## src/rtl/branch_cond_resolver.sv

```systemverilog
`default_nettype none
// ============================================================================
// Module      : branch_cond_resolver
// Description : Resolves SPARC Bicc branches in ID against the {N,Z,C,V}
//               condition codes. Produces a registered nPC redirect, a kill
//               for the annulled delay-slot instruction, a DCTI-in-slot error
//               pulse, and saturating branch/taken statistics.
//               Build option CC_BYPASS_EN: when defined, the flags being
//               written by the EX instruction are forwarded, so ID never
//               stalls. When undefined, a branch that meets an EX flag write
//               stalls one cycle (WAIT_CC) and resolves on the updated PSR.
// Revision    : 1.0 - initial release
// ============================================================================
module branch_cond_resolver #(
    parameter int ADDR_W = 32,
    parameter int CNT_W  = 16
) (
    input  logic              clk,
    input  logic              Clr,
    input  logic [3:0]        psr_flags,
    input  logic              ex_setcc,
    input  logic [3:0]        ex_flags,
    input  logic              id_valid,
    input  logic              id_branch,
    input  logic [3:0]        id_cond,
    input  logic              id_annul,
    input  logic [ADDR_W-1:0] id_target,
    output logic              stall,
    output logic              redirect_valid,
    output logic [ADDR_W-1:0] redirect_pc,
    output logic              slot_kill,
    output logic              dcti_err,
    output logic [CNT_W-1:0]  br_count,
    output logic [CNT_W-1:0]  taken_count
);

    localparam logic [1:0]       c_IDLE    = 2'd0;
    localparam logic [1:0]       c_SLOT    = 2'd1;
    localparam logic [1:0]       c_WAIT_CC = 2'd2;
    localparam logic [3:0]       c_COND_BA = 4'b1000;
    localparam logic [CNT_W-1:0] c_CNT_ONE = {{(CNT_W-1){1'b0}}, 1'b1};
    localparam logic [CNT_W-1:0] c_CNT_MAX = {CNT_W{1'b1}};

    logic [1:0]        r_state;
    logic [1:0]        w_state_nxt;
    logic              r_annul_pending;
    logic              r_redirect_valid;
    logic [ADDR_W-1:0] r_redirect_pc;
    logic              r_dcti_err;
    logic [CNT_W-1:0]  r_br_count;
    logic [CNT_W-1:0]  r_taken_count;

    logic [3:0]        w_flags;
    logic              w_stall;
    logic              w_cond_base;
    logic              w_taken;
    logic              w_accept;
    logic              w_slot_fill;
    logic              w_n;
    logic              w_z;
    logic              w_c;
    logic              w_v;

`ifdef CC_BYPASS_EN
    // Forward the flags EX is about to commit; the hazard never stalls
    assign w_flags = ex_setcc ? ex_flags : psr_flags;
    assign w_stall = 1'b0;
`else
    // Only committed flags are visible; a pending EX flag write forces a wait
    logic w_unused_ex_flags;
    assign w_unused_ex_flags = ^ex_flags;
    assign w_flags = psr_flags;
    assign w_stall = (r_state == c_IDLE) & id_valid & id_branch & ex_setcc;
`endif

    assign w_n = w_flags[3];
    assign w_z = w_flags[2];
    assign w_c = w_flags[1];
    assign w_v = w_flags[0];

    // Base condition from cond[2:0]; cond[3] selects the complementary test
    always_comb begin
        w_cond_base = 1'b0;
        case (id_cond[2:0])
            3'd0:    w_cond_base = 1'b0;
            3'd1:    w_cond_base = w_z;
            3'd2:    w_cond_base = w_z | (w_n ^ w_v);
            3'd3:    w_cond_base = w_n ^ w_v;
            3'd4:    w_cond_base = w_c | w_z;
            3'd5:    w_cond_base = w_c;
            3'd6:    w_cond_base = w_n;
            3'd7:    w_cond_base = w_v;
            default: w_cond_base = 1'b0;
        endcase
    end

    assign w_taken     = w_cond_base ^ id_cond[3];
    assign w_accept    = id_valid & id_branch & ~w_stall &
                         ((r_state == c_IDLE) | (r_state == c_WAIT_CC));
    assign w_slot_fill = (r_state == c_SLOT) & id_valid;

    // Next-state selection for the branch / delay-slot sequencer
    always_comb begin
        w_state_nxt = r_state;
        case (r_state)
            c_IDLE: begin
                if (w_stall) begin
                    w_state_nxt = c_WAIT_CC;
                end else if (w_accept) begin
                    w_state_nxt = c_SLOT;
                end
            end
            c_SLOT: begin
                if (id_valid) begin
                    w_state_nxt = c_IDLE;
                end
            end
            c_WAIT_CC: begin
                // The stalled branch normally resolves here; if ID no longer
                // holds a branch, fall back to IDLE rather than lock up
                if (w_accept) begin
                    w_state_nxt = c_SLOT;
                end else if (id_valid) begin
                    w_state_nxt = c_IDLE;
                end
            end
            default: w_state_nxt = c_IDLE;
        endcase
    end

    // State register and delay-slot annul tracking
    always_ff @(posedge clk) begin
        if (Clr) begin
            r_state         <= c_IDLE;
            r_annul_pending <= 1'b0;
        end else begin
            r_state <= w_state_nxt;
            if (w_accept) begin
                // BA,a annuls its slot even though taken; others only when untaken
                r_annul_pending <= id_annul & (~w_taken | (id_cond == c_COND_BA));
            end else if (w_slot_fill) begin
                r_annul_pending <= 1'b0;
            end
        end
    end

    // Registered redirect pulse and target, plus DCTI-in-slot error pulse
    always_ff @(posedge clk) begin
        if (Clr) begin
            r_redirect_valid <= 1'b0;
            r_redirect_pc    <= '0;
            r_dcti_err       <= 1'b0;
        end else begin
            r_redirect_valid <= w_accept & w_taken;
            if (w_accept & w_taken) begin
                r_redirect_pc <= id_target;
            end
            r_dcti_err <= w_slot_fill & id_branch;
        end
    end

    // Saturating statistics counters
    always_ff @(posedge clk) begin
        if (Clr) begin
            r_br_count    <= '0;
            r_taken_count <= '0;
        end else if (w_accept) begin
            if (r_br_count != c_CNT_MAX) begin
                r_br_count <= r_br_count + c_CNT_ONE;
            end
            if (w_taken && (r_taken_count != c_CNT_MAX)) begin
                r_taken_count <= r_taken_count + c_CNT_ONE;
            end
        end
    end

    assign stall          = w_stall;
    assign slot_kill      = w_slot_fill & r_annul_pending;
    assign redirect_valid = r_redirect_valid;
    assign redirect_pc    = r_redirect_pc;
    assign dcti_err       = r_dcti_err;
    assign br_count       = r_br_count;
    assign taken_count    = r_taken_count;

endmodule
`default_nettype wire
```

## config.mk

```make
export PLATFORM = ihp-sg13g2
export DESIGN_NAME = branch_cond_resolver
export DESIGN_NICKNAME = d
export VERILOG_FILES = /design/src/rtl/branch_cond_resolver.sv
export SDC_FILE = /design/constraint.sdc
export NUM_CORES = 1
export LEC_CHECK = 0
export BUFFER_PORTS_ARGS = -buffer_cell sg13g2_buf_2
export CAP_MARGIN = 15
export CORE_ASPECT_RATIO = 1.1
export CORE_MARGIN = 22
export CORE_UTILIZATION = 51
export CTS_CLUSTER_DIAMETER = 30
export CTS_CLUSTER_SIZE = 7
export DETAILED_ROUTE_END_ITERATION = 8
export PLACE_DENSITY = 0.77
export RECOVER_POWER = 50
export SLEW_MARGIN = 40
export SYNTH_ARGS = -nofsm -noshare
export SYNTH_HDL_FRONTEND = slang
export SYNTH_SLANG_ARGS = --single-unit
```

## constraint.sdc

```tcl
create_clock -name clk -period 1.94 [get_ports clk]
set_input_delay 0.097 -clock clk [delete_from_list [all_inputs] [get_ports clk]]
set_output_delay 0.097 -clock clk [all_outputs]
set_load 0.02 [all_outputs]
```

==> flow_summary_export.csv, run 1 <==
group,metric,value,unit
status,outcome,"complete, but fails checks",
status,violations,"max-fanout violations",
power_and_ir_drop,pwr_density_cell,378,mW/mm2
finish,diodes,0,
global_route,grt-ovfl-total,0,
clock_network,clk_pin_slew,30,ps
yosys,syn_area,0.00603,mm2
floorplan,die_w,148,um
timing,hold_viol_final,0,
yosys,ys_seq_area_share,56.0,%
timing,max_freq,595,MHz
finish,drive_gt1_share,11.4,%
timing,final-max-slew-violation-count,0,
worst_setup_path,crit_path_start_kind,"input pin",
timing,drv_fanout,1,
global_route,grt_first_pass_wirelength,21200,um
clock_network,cts.sinks,69,
clock_network,cts_setup_buffers,0,
detailed_routing,drcViolationCount,0,
clock_network,clock_path_buffers,2,
floorplan,rows,29,
timing,period_share,86.6,%
place,placed_cell_area,0.00756,mm2
detailed_routing,via_count,3163,
timing,period_needed,1680,ps
worst_setup_path,crit_arrival,1880,ps
global_route,antenna_found_initial,0,
worst_setup_path,crit_fanout,8,
power_and_ir_drop,leakagePower,0.223,uW
power_and_ir_drop,power,3200,uW
min_path,hold_class,"in -> reg",
detailed_routing,drt_wl_total,13600,um
detailed_routing,via_per_inst,5.16,
timing,finalSetupViolCount,0,
clock_network,cts_made_buffers,17,
clock_network,ctsHoldBuffers,35,
yosys,syn_inst,363,
floorplan,pin_count,118,
power_and_ir_drop,vdd_ir_drop_max,6.94,mV
place,io_buffers,113,
finish,areaGrowthSynthToFinish,40.3,%
yosys,yosysWarnings,1,
floorplan,coreArea,0.0113,mm2
finish,final_nets,654,
place,gp_congestion,0.562,
floorplan,nWellTaps,0,
global_route,grt_pass1_vias,3208,
detailed_routing,drt_iter0_drc,123,
worst_setup_path,crit_chain,"dlygate4sd3_1 -> buf_2 -> nand2_1 -> or3_1 -> nor4_1 -> nand2b_2 -> or2_1 -> buf_2 -> buf_1 -> nand2_1 -> a21oi_1",
timing,holdWs,53.1,ps
finish,postLayoutCellArea,0.00847,mm2
worst_setup_path,end_kind,"flop",
worst_setup_path,critPathMaxStageDelay,350,ps
yosys,synth-seq-cells,69,
worst_setup_path,crit_required,2140,ps
global_route,grt_usage,8.24,%
floorplan,start_util,53.3,%
floorplan,dieArea,0.0233,mm2
clock_network,cts_tree,"done",
worst_setup_path,worstSetupPathType,"in -> reg",
global_route,grt_max_degree,17,
finish,seq_area,0.00338,mm2
clock_network,clk_latency,330,ps
clock_network,root_buffer,"buf_4",
timing,rsz0062_at_grt,"no",
clock_network,ctsResizeCount,0,
timing,finClkSkew,3.48,ps
job,maxCapViolCount,0,
detailed_routing,drt_first_pass_iters,4,
finish,nFillCells,542,
timing,relSlewSlack,90.7,%
detailed_routing,wire_per_inst,22.2,um
yosys,synth_cell_types,30,
clock_network,cts_max_level,4,
finish,final_core_util,74.8,%
timing,tightest_slew,234,ps
worst_setup_path,cpMaxStageDelayCell,"dlygate4sd3_1",
place,dpl.hpwl,10100,um
finish,multiInputGateArea,0.00238,mm2
timing,finalSetupTns,0,ps
detailed_routing,ant_nets,0,
yosys,synth.avg_cell_area,16.6,um2
floorplan,dieHeight,158,um
critical path: cells and delay by family:
family                 cells  cell delay [ps]
AND/OR/NAND/NOR            6              940
buffers and inverters      4              780
AO/OA/AOI/OAI              1               70
layout make-up:
cell class,instances,area share [%]
Clock buffer,17,4.63
Timing Repair Buffer,173,19.6
Tie cell,69,5.92
Multi-Input combinational cell,257,28.1
Sequential cell,69,39.9
Clock inverter,11,0.707
Inverter,17,1.09
Yosys cell counts, drive strengths merged:
master  count  area share, %
dfrbpq     69             56
nor2       22            2.7
nor4        2           0.36
nand2b      3           0.54
a22oi       2           0.36
nand3      12            1.8
mux2        4            1.2
o21ai      14            2.1
and2        5           0.75
inv        17            1.5
and3        6            1.3
and4        3           0.72
xnor2       4           0.96
xor2        9            2.2
nor3       10            1.6
tiehi       1           0.12
a221oi      2           0.48
a21oi      51            7.7
or3         6            1.3
nor2b       6           0.90
or2         2           0.30
nand2      79            9.5
nand4      15            2.7
buf        19            2.9
path summary, 6_finish.rpt:
kind                          startpoint                      endpoint  slack [ps]  depth (start not counted)
max                             id_valid  redirect_pc[22]$_SDFFE_PP0P_         260                         11
min                           id_cond[1]  r_annul_pending$_SDFFE_PP0P_          50                          4
max reg2reg  taken_count[1]$_SDFFE_PP0P_   taken_count[3]$_SDFFE_PP0P_         280                          8
min reg2reg  redirect_pc[9]$_SDFFE_PP0P_   redirect_pc[9]$_SDFFE_PP0P_         300                          2
metrics by stage:
stage,cells,worst slack (ps)
final,613,261
after global routing,613,73.0
after CTS,613,249
after detailed placement,550,260
after global placement,550,302
after floorplan,431,467
flip-flops by register name, indices dropped and copies added (netlist names):
name and count:
br_count 16, dcti_err 1, r_annul_pending 1, r_state 2, redirect_pc 32, redirect_valid 1, taken_count 16
cells in the final DEF (no fill, tap or decap):
cell type and instances:
xnor2_1 4, and3_1 6, dfrbpq_1 69, or3_1 6, nand3_1 12, nor2_2 1, buf_2 49, and4_1 3
xor2_1 9, nor2_1 21, nand2_1 79, buf_8 16, mux2_1 3, nor3_1 9, and2_1 5, o21ai_1 14
inv_1 28, nor2b_1 6, or2_1 2, dlygate4sd3_1 35, buf_1 89, buf_4 1, a22oi_1 2, nand4_1 15
mux2_2 1, nor4_1 2, a221oi_1 2, nand2b_1 2, tiehi 69, a21oi_1 51, nand2b_2 1, nor3_2 1
report_power, final:
part | switching, uW | internal, uW
clock network | 393 | 637
logic | 106 | 94.3
registers | 9.63 | 1960
metal layers:
layer | wire (um) | part of all wire (%) | vias up | GRT usage, %
Metal3 | 5290 | 39 | 69 | 11.5
Metal2 | 7710 | 57 | 1391 | 22.5
Metal4 | 601 | 4.4 | 0 | 0.591
Metal1 | - | - | 1703 | -
Metal5 | 0 | 0 | - | 0
kinds of logic (layout without fill, tap and decap cells):
kind of cell	after synthesis	after routing	synth area share, %
muxes	4	4	1.23
xor gates and xnor gates	13	13	3.13
DFF	69	69	56.0
buffers and inverters	36	218	4.42
AOI/OAI and AO/OA	69	69	10.6
and+or+nand+nor	171	171	24.5
other	1	69	0.120
Note: power is estimated with default switching activity, not from simulation.
==> run 2, diff against run 1 <==
==> constraint.sdc (replaced) <==
create_clock -name clk -period 1.94 [get_ports clk]
set_input_delay 0.582 -clock clk [delete_from_list [all_inputs] [get_ports clk]]
set_output_delay 0.582 -clock clk [all_outputs]
set_load 0.02 [all_outputs]
==> flow_summary_export.csv, run 2 (synthesis results as in run 1) <==
group,metric,value,unit
worst_setup_path,rrSetupSlack,300,ps
floorplan,coreArea,0.0113,mm2
timing,hold_viol_final,0,
power_and_ir_drop,power_frac_comb,5.0,%
clock_network,clk_pin_slew,30,ps
clock_network,cts_tree,"done",
power_and_ir_drop,leakagePower,0.244,uW
finish,fin_cells,583,
power_and_ir_drop,pwr-share-seq,62.3,%
finish,drive_gt1_share,13.2,%
power_and_ir_drop,p_sw_share,15.8,%
worst_setup_path,worstSetupPathType,"in -> reg",
power_and_ir_drop,pwr_density_cell,396,mW/mm2
timing,tightest_slew,203,ps
clock_network,root_buffer,"buf_4",
place,dp_worst_setup_slack,-15.6,ps
clock_network,ctsHoldBuffers,0,
floorplan,nWellTaps,0,
global_route,grt_first_pass_wirelength,19200,um
status,violations,"max-fanout violations",
place,dp.cells,555,
timing,drv_fanout,1,
global_route,grt-ovfl-total,0,
worst_setup_path,crit_fanout,8,
floorplan,dieHeight,158,um
clock_network,ctsResizeCount,0,
timing,finalSetupViolCount,0,
worst_setup_path,critPathMaxStageDelay,230,ps
finish,largest_reg_flops,32,
place,dpl.hpwl,10300,um
global_route,grt_pass1_vias,2936,
finish,final_common_cell,"buf_1",
worst_setup_path,reg2reg_from,"taken_count[1]$_SDFFE_PP0P_",
clock_network,cts_setup_buffers,0,
worst_setup_path,r2r_cells,8,
detailed_routing,drcViolationCount,0,
floorplan,die_w,148,um
floorplan,pin_count,118,
detailed_routing,drt_iter0_drc,136,
worst_setup_path,crit_required,2140,ps
timing,holdWs,293,ps
power_and_ir_drop,vdd_ir_drop_max,5.88,mV
place,gp_congestion,0.562,
detailed_routing,wire_per_inst,21.5,um
worst_setup_path,crit_arrival,1860,ps
finish,areaGrowthSynthToFinish,32.2,%
clock_network,cts_max_level,4,
detailed_routing,wl_metal4,150,um
detailed_routing,wl_metal2,7350,um
timing,max_freq,602,MHz
power_and_ir_drop,p_clk_share,32.7,%
worst_setup_path,crit_chain,"buf_1 -> nand2b_1 -> mux2_1 -> a221oi_1 -> mux2_2 -> nor2_1 -> buf_8 -> buf_1 -> nand2_1 -> a21oi_1",
worst_setup_path,endpoint,"redirect_pc[16]$_SDFFE_PP0P_",
clock_network,clk_latency,330,ps
min_path,hold_class,"reg -> reg",
detailed_routing,via_count,2930,
timing,finClkSkew,8.28,ps
detailed_routing,drt_first_pass_iters,4,
detailed_routing,drt_wl_total,12500,um
finish,diodes,0,
finish,final_nets,624,
worst_setup_path,r2r-end,"taken_count[0]$_SDFFE_PP0P_",
detailed_routing,ant_nets,0,
worst_setup_path,crit_top_cell,"buf_1",
timing,final-max-slew-violation-count,0,
global_route,antenna_found_initial,0,
clock_network,clock_path_buffers,2,
global_route,grt_usage,7.54,%
power_and_ir_drop,power,3160,uW
detailed_routing,via_per_inst,5.03,
timing,period_share,85.6,%
power_and_ir_drop,p_int,2660,uW
timing,relSlewSlack,91.9,%
clock_network,cts.sinks,69,
timing,setup_slack,279,ps
worst_setup_path,crit_path_start,"id_cond[0]",
worst_setup_path,cpMaxStageDelayCell,"mux2_2",
job,maxCapViolCount,0,
timing,rsz0062_at_grt,"no",
power_and_ir_drop,power_switching,500,uW
finish,mostFrequentLayoutCells,"buf_1, nand2_1, dfrbpq_1, tiehi, buf_2",
status,outcome,"complete, but fails checks",
detailed_routing,routed-wl-metal3,5030,um
clock_network,cts_made_buffers,17,
floorplan,start_util,53.3,%
global_route,grt_max_degree,17,
worst_setup_path,crit_path_start_kind,"input pin",
worst_setup_path,end_kind,"flop",
timing,period_needed,1660,ps
finish,nFillCells,570,
floorplan,dieArea,0.0233,mm2
floorplan,rows,29,
place,io_buffers,113,
-- run 2: cell types whose count changed in the layout (fill, tap and decap cells not counted), sizes merged --
cell	delta
buf	+5
dlygate4sd3	-35
-- run 2: worst min path at each step --
stage | slack [ps] | endpoint | cells after the start | startpoint
floorplan | 280 | r_state[1]$_SDFFE_PP0P_ | 1 | r_state[0]$_SDFFE_PP0P_
global placement | 280 | redirect_pc[3]$_SDFFE_PP0P_ | 2 | redirect_pc[3]$_SDFFE_PP0P_
detailed placement | 290 | redirect_pc[3]$_SDFFE_PP0P_ | 2 | redirect_pc[3]$_SDFFE_PP0P_
CTS | 300 | redirect_pc[5]$_SDFFE_PP0P_ | 2 | redirect_pc[5]$_SDFFE_PP0P_
global route | 310 | redirect_pc[5]$_SDFFE_PP0P_ | 2 | redirect_pc[5]$_SDFFE_PP0P_
finish | 290 | redirect_pc[3]$_SDFFE_PP0P_ | 2 | redirect_pc[3]$_SDFFE_PP0P_
-- run 2: power by group through the flow --
stage / Sequential [uW] / Clock [uW] / Combinational (uW)
final: 1970 / 1030 / 158
after global routing: 1970 / 1110 / 176
after CTS: 1970 / 1050 / 163
after detailed placement: 1990 / 0 / 162
after global placement: 1990 / 0 / 157
after floorplan: 2000 / 0 / 72.7
-- run 2: layout make-up --
cell class	count	area [um2]	share of cell area, %
clock inverters	11	59.9	0.751
inverters	17	92.5	1.16
multi-input cells	257	2380	29.8
repair buffers	143	1170	14.7
flip-flops and latches	69	3380	42.4
clock buffers	17	392	4.92
tie cells	69	501	6.28
-- run 2: stage by stage --
step | setup TNS, ps | cell area [um2] | utilization, %
after floorplan | 0 | 6530 | -
after global placement | 0 | 7640 | 67.5
after detailed placement | -37.2 | 7640 | 67.5
after CTS | 0 | 8090 | 71.5
after global routing | 0 | 7970 | 70.5
final | 0 | 7970 | 70.5
-- run 2: critical path, delay by kind of cell --
kind | cells | cell delay, ps
simple gates | 3 | 320
compound gates | 2 | 240
buf+inv | 3 | 380
mux | 2 | 340
-- run 2: metal layers --
layer	track usage [%]	share of wire, %	vias up
Metal1	-	-	1643
Metal2	20.8	59	1260
Metal3	10.7	40	27
Metal4	0.102	1.2	0
Metal5	0	0	-
==> run 3, diff against run 2 <==
--- a/config.mk
+++ b/config.mk
@@ -5,6 +5,7 @@
 export SDC_FILE = /design/constraint.sdc
 export NUM_CORES = 1
 export LEC_CHECK = 0
+export ABC_AREA = 1
 export BUFFER_PORTS_ARGS = -buffer_cell sg13g2_buf_2
 export CAP_MARGIN = 15
 export CORE_ASPECT_RATIO = 1.1
==> flow_summary_export.csv, run 3 <==
group,metric,value,unit
status,outcome,"complete, but fails checks",
status,violations,"max-fanout violations",
clock_network,cts.sinks,69,
detailed_routing,drt_iter0_drc,191,
clock_network,clk_pin_slew,30,ps
finish,largest_reg_flops,32,
detailed_routing,via_per_inst,5.02,
yosys,synth_cell_types,25,
finish,areaGrowthSynthToFinish,31.3,%
detailed_routing,via_count,3119,
yosys,synth-seq-cells,69,
power_and_ir_drop,leakagePower,0.265,uW
worst_setup_path,reg2reg_from,"br_count[0]$_SDFFE_PP0P_",
yosys,yosysWarnings,1,
timing,drv_fanout,1,
worst_setup_path,crit_required,2140,ps
timing,tightest_slew,184,ps
finish,final_common_cell,"buf_1",
timing,max_freq,564,MHz
finish,fin_cells,621,
worst_setup_path,crit_fanout,8,
detailed_routing,drt_wl_total,12800,um
place,gp_congestion,0.558,
clock_network,cts_max_level,4,
clock_network,cts_tree,"done",
yosys,synthTopCellsByArea,"dfrbpq_1, a21oi_1, o21ai_1",
clock_network,ctsHoldBuffers,0,
floorplan,start_util,52.0,%
yosys,syn_inst,398,
place,placed_cell_area,0.00775,mm2
timing,relSlewSlack,92.7,%
worst_setup_path,r2r_cells,11,
floorplan,pin_count,118,
global_route,antenna_found_initial,0,
floorplan,nWellTaps,0,
finish,diodes,0,
power_and_ir_drop,pwr-share-seq,61.1,%
global_route,grt_usage,7.58,%
yosys,yosysMostFrequentCell,"a21oi_1",
worst_setup_path,worstSetupPathType,"reg -> reg",
worst_setup_path,crit_path_start,"br_count[0]$_SDFFE_PP0P_",
yosys,syn_area,0.00617,mm2
yosys,synth_largest_area_cell,"dfrbpq_1",
yosys,synth_commonest_cells,"a21oi_1, dfrbpq_1, inv_1",
detailed_routing,drt_first_pass_iters,4,
worst_setup_path,end_kind,"flop",
power_and_ir_drop,power_frac_comb,7.8,%
timing,period_share,91.4,%
global_route,grt_pass1_vias,3166,
power_and_ir_drop,pwr_density_cell,411,mW/mm2
power_and_ir_drop,power_switching,590,uW
global_route,grt-ovfl-total,0,
min_path,worstHoldPathCells,2,
worst_setup_path,endpoint,"br_count[0]$_SDFFE_PP0P_",
timing,setup_slack,167,ps
worst_setup_path,r2r-end,"br_count[0]$_SDFFE_PP0P_",
finish,final_nets,662,
clock_network,clk_latency,330,ps
floorplan,coreArea,0.0119,mm2
min_path,hold_start,"redirect_pc[30]$_SDFFE_PP0P_",
place,dpl.hpwl,10500,um
yosys,netlist.area_leader.share,54.8,%
finish,drive_gt1_share,13.7,%
timing,finClkSkew,3.15,ps
place,dp.cells,590,
yosys,ys_seq_area_share,54.8,%
worst_setup_path,crit_arrival,1970,ps
timing,period_needed,1770,ps
worst_setup_path,rrSetupSlack,170,ps
power_and_ir_drop,p_int,2740,uW
clock_network,clock_path_buffers,2,
clock_network,root_buffer,"buf_4",
detailed_routing,wire_per_inst,20.6,um
power_and_ir_drop,p_sw_share,17.7,%
min_path,hold_class,"reg -> reg",
timing,holdWs,282,ps
place,io_buffers,113,
power_and_ir_drop,p_clk_share,31.1,%
detailed_routing,ant_nets,0,
yosys,synth.avg_cell_area,15.5,um2
global_route,grt_max_degree,17,
place,dp_worst_setup_slack,54.1,ps
timing,final-max-slew-violation-count,0,
timing,finalSetupViolCount,0,
finish,nFillCells,635,
power_and_ir_drop,vdd_ir_drop_max,8.61,mV
worst_setup_path,crit_path_start_kind,"flop",
yosys,ys_dominant_reg_cell,"dfrbpq_1",
floorplan,dieHeight,159,um
clock_network,cts_made_buffers,17,
floorplan,rows,30,
floorplan,dieArea,0.0237,mm2
floorplan,die_w,149,um
global_route,grt_first_pass_wirelength,20300,um
timing,hold_viol_final,0,
finish,postLayoutCellArea,0.00810,mm2
detailed_routing,drcViolationCount,0,
job,maxCapViolCount,0,
finish,mostFrequentLayoutCells,"buf_1, inv_1, a21oi_1",
run 3: worst min path at each step:
stage                                         endpoint  slack [ps]
after floorplan                    dcti_err$_SDFF_PP0_         280
final                     redirect_pc[30]$_SDFFE_PP0P_         280
after global placement     redirect_pc[9]$_SDFFE_PP0P_         270
after detailed placement  redirect_pc[24]$_SDFFE_PP0P_         280
after global routing      redirect_pc[27]$_SDFFE_PP0P_         300
after CTS                 redirect_pc[30]$_SDFFE_PP0P_         290
run 3: kinds of logic after synthesis:
| group | synth area share [%] |
|---|---|
| AO/OA/AOI/OAI | 17.4 |
| XOR/XNOR | 2.59 |
| buffers and inverters | 8.53 |
| flip-flops | 54.8 |
| other | 0.118 |
| AND/OR/NAND/NOR | 16.6 |
run 3: what timing repair did:
item | in CTS | in global routing
endpoints found under the setup margin | 0 | 12
resized for setup | 0 | 1
setup buffers | 0 | 3
run 3: layer usage:
layer	vias to the layer above	wire, um	track usage [%]
Metal1	1720	-	-
Metal2	1372	7150	19.8
Metal3	27	5480	11.4
Metal4	0	150	0
Metal5	-	0	0
run 3: critical path, cell delays in order (launching register included):
cell and delay (ps):
dfrbpq_1 240, nand2_2 100, nor3_2 150, nand4_1 220, nor3_2 150, nand3_1 150
nor3_2 130, nand3_1 150, buf_1 170, nand3_1 60, nand2_1 50, nor2_1 70
run 3: area by class of cell:
cell class | instances | area [um2] | area share (%)
inverters | 62 | 337 | 4.17
clock buffers | 17 | 392 | 4.84
clock inverters | 11 | 59.9 | 0.739
flip-flops and latches | 69 | 3380 | 41.7
multi-input cells | 247 | 2260 | 27.9
repair buffers | 146 | 1170 | 14.5
tie cells | 69 | 501 | 6.18
run 3: power by group through the flow:
| stage | Sequential, uW | Combinational [uW] | Clock, uW |
|---|---|---|---|
| 3_3_place_gp | 2050 | 264 | 0 |
| 2_1_floorplan | 2080 | 120 | 0 |
| 3_5_place_dp | 2050 | 271 | 0 |
| 4_1_cts | 2030 | 273 | 1060 |
| 6_report | 2030 | 261 | 1040 |
| 5_1_grt | 2040 | 292 | 1120 |
run 3: stage by stage:
stage,TNS (ps),util (%),total power (uW)
floorplan,0,-,2200
finish,0,68.3,3330
detailed placement,0,65.3,2330
global placement,0,65.3,2310
CTS,0,69.1,3370
global route,-9.90,68.3,3450
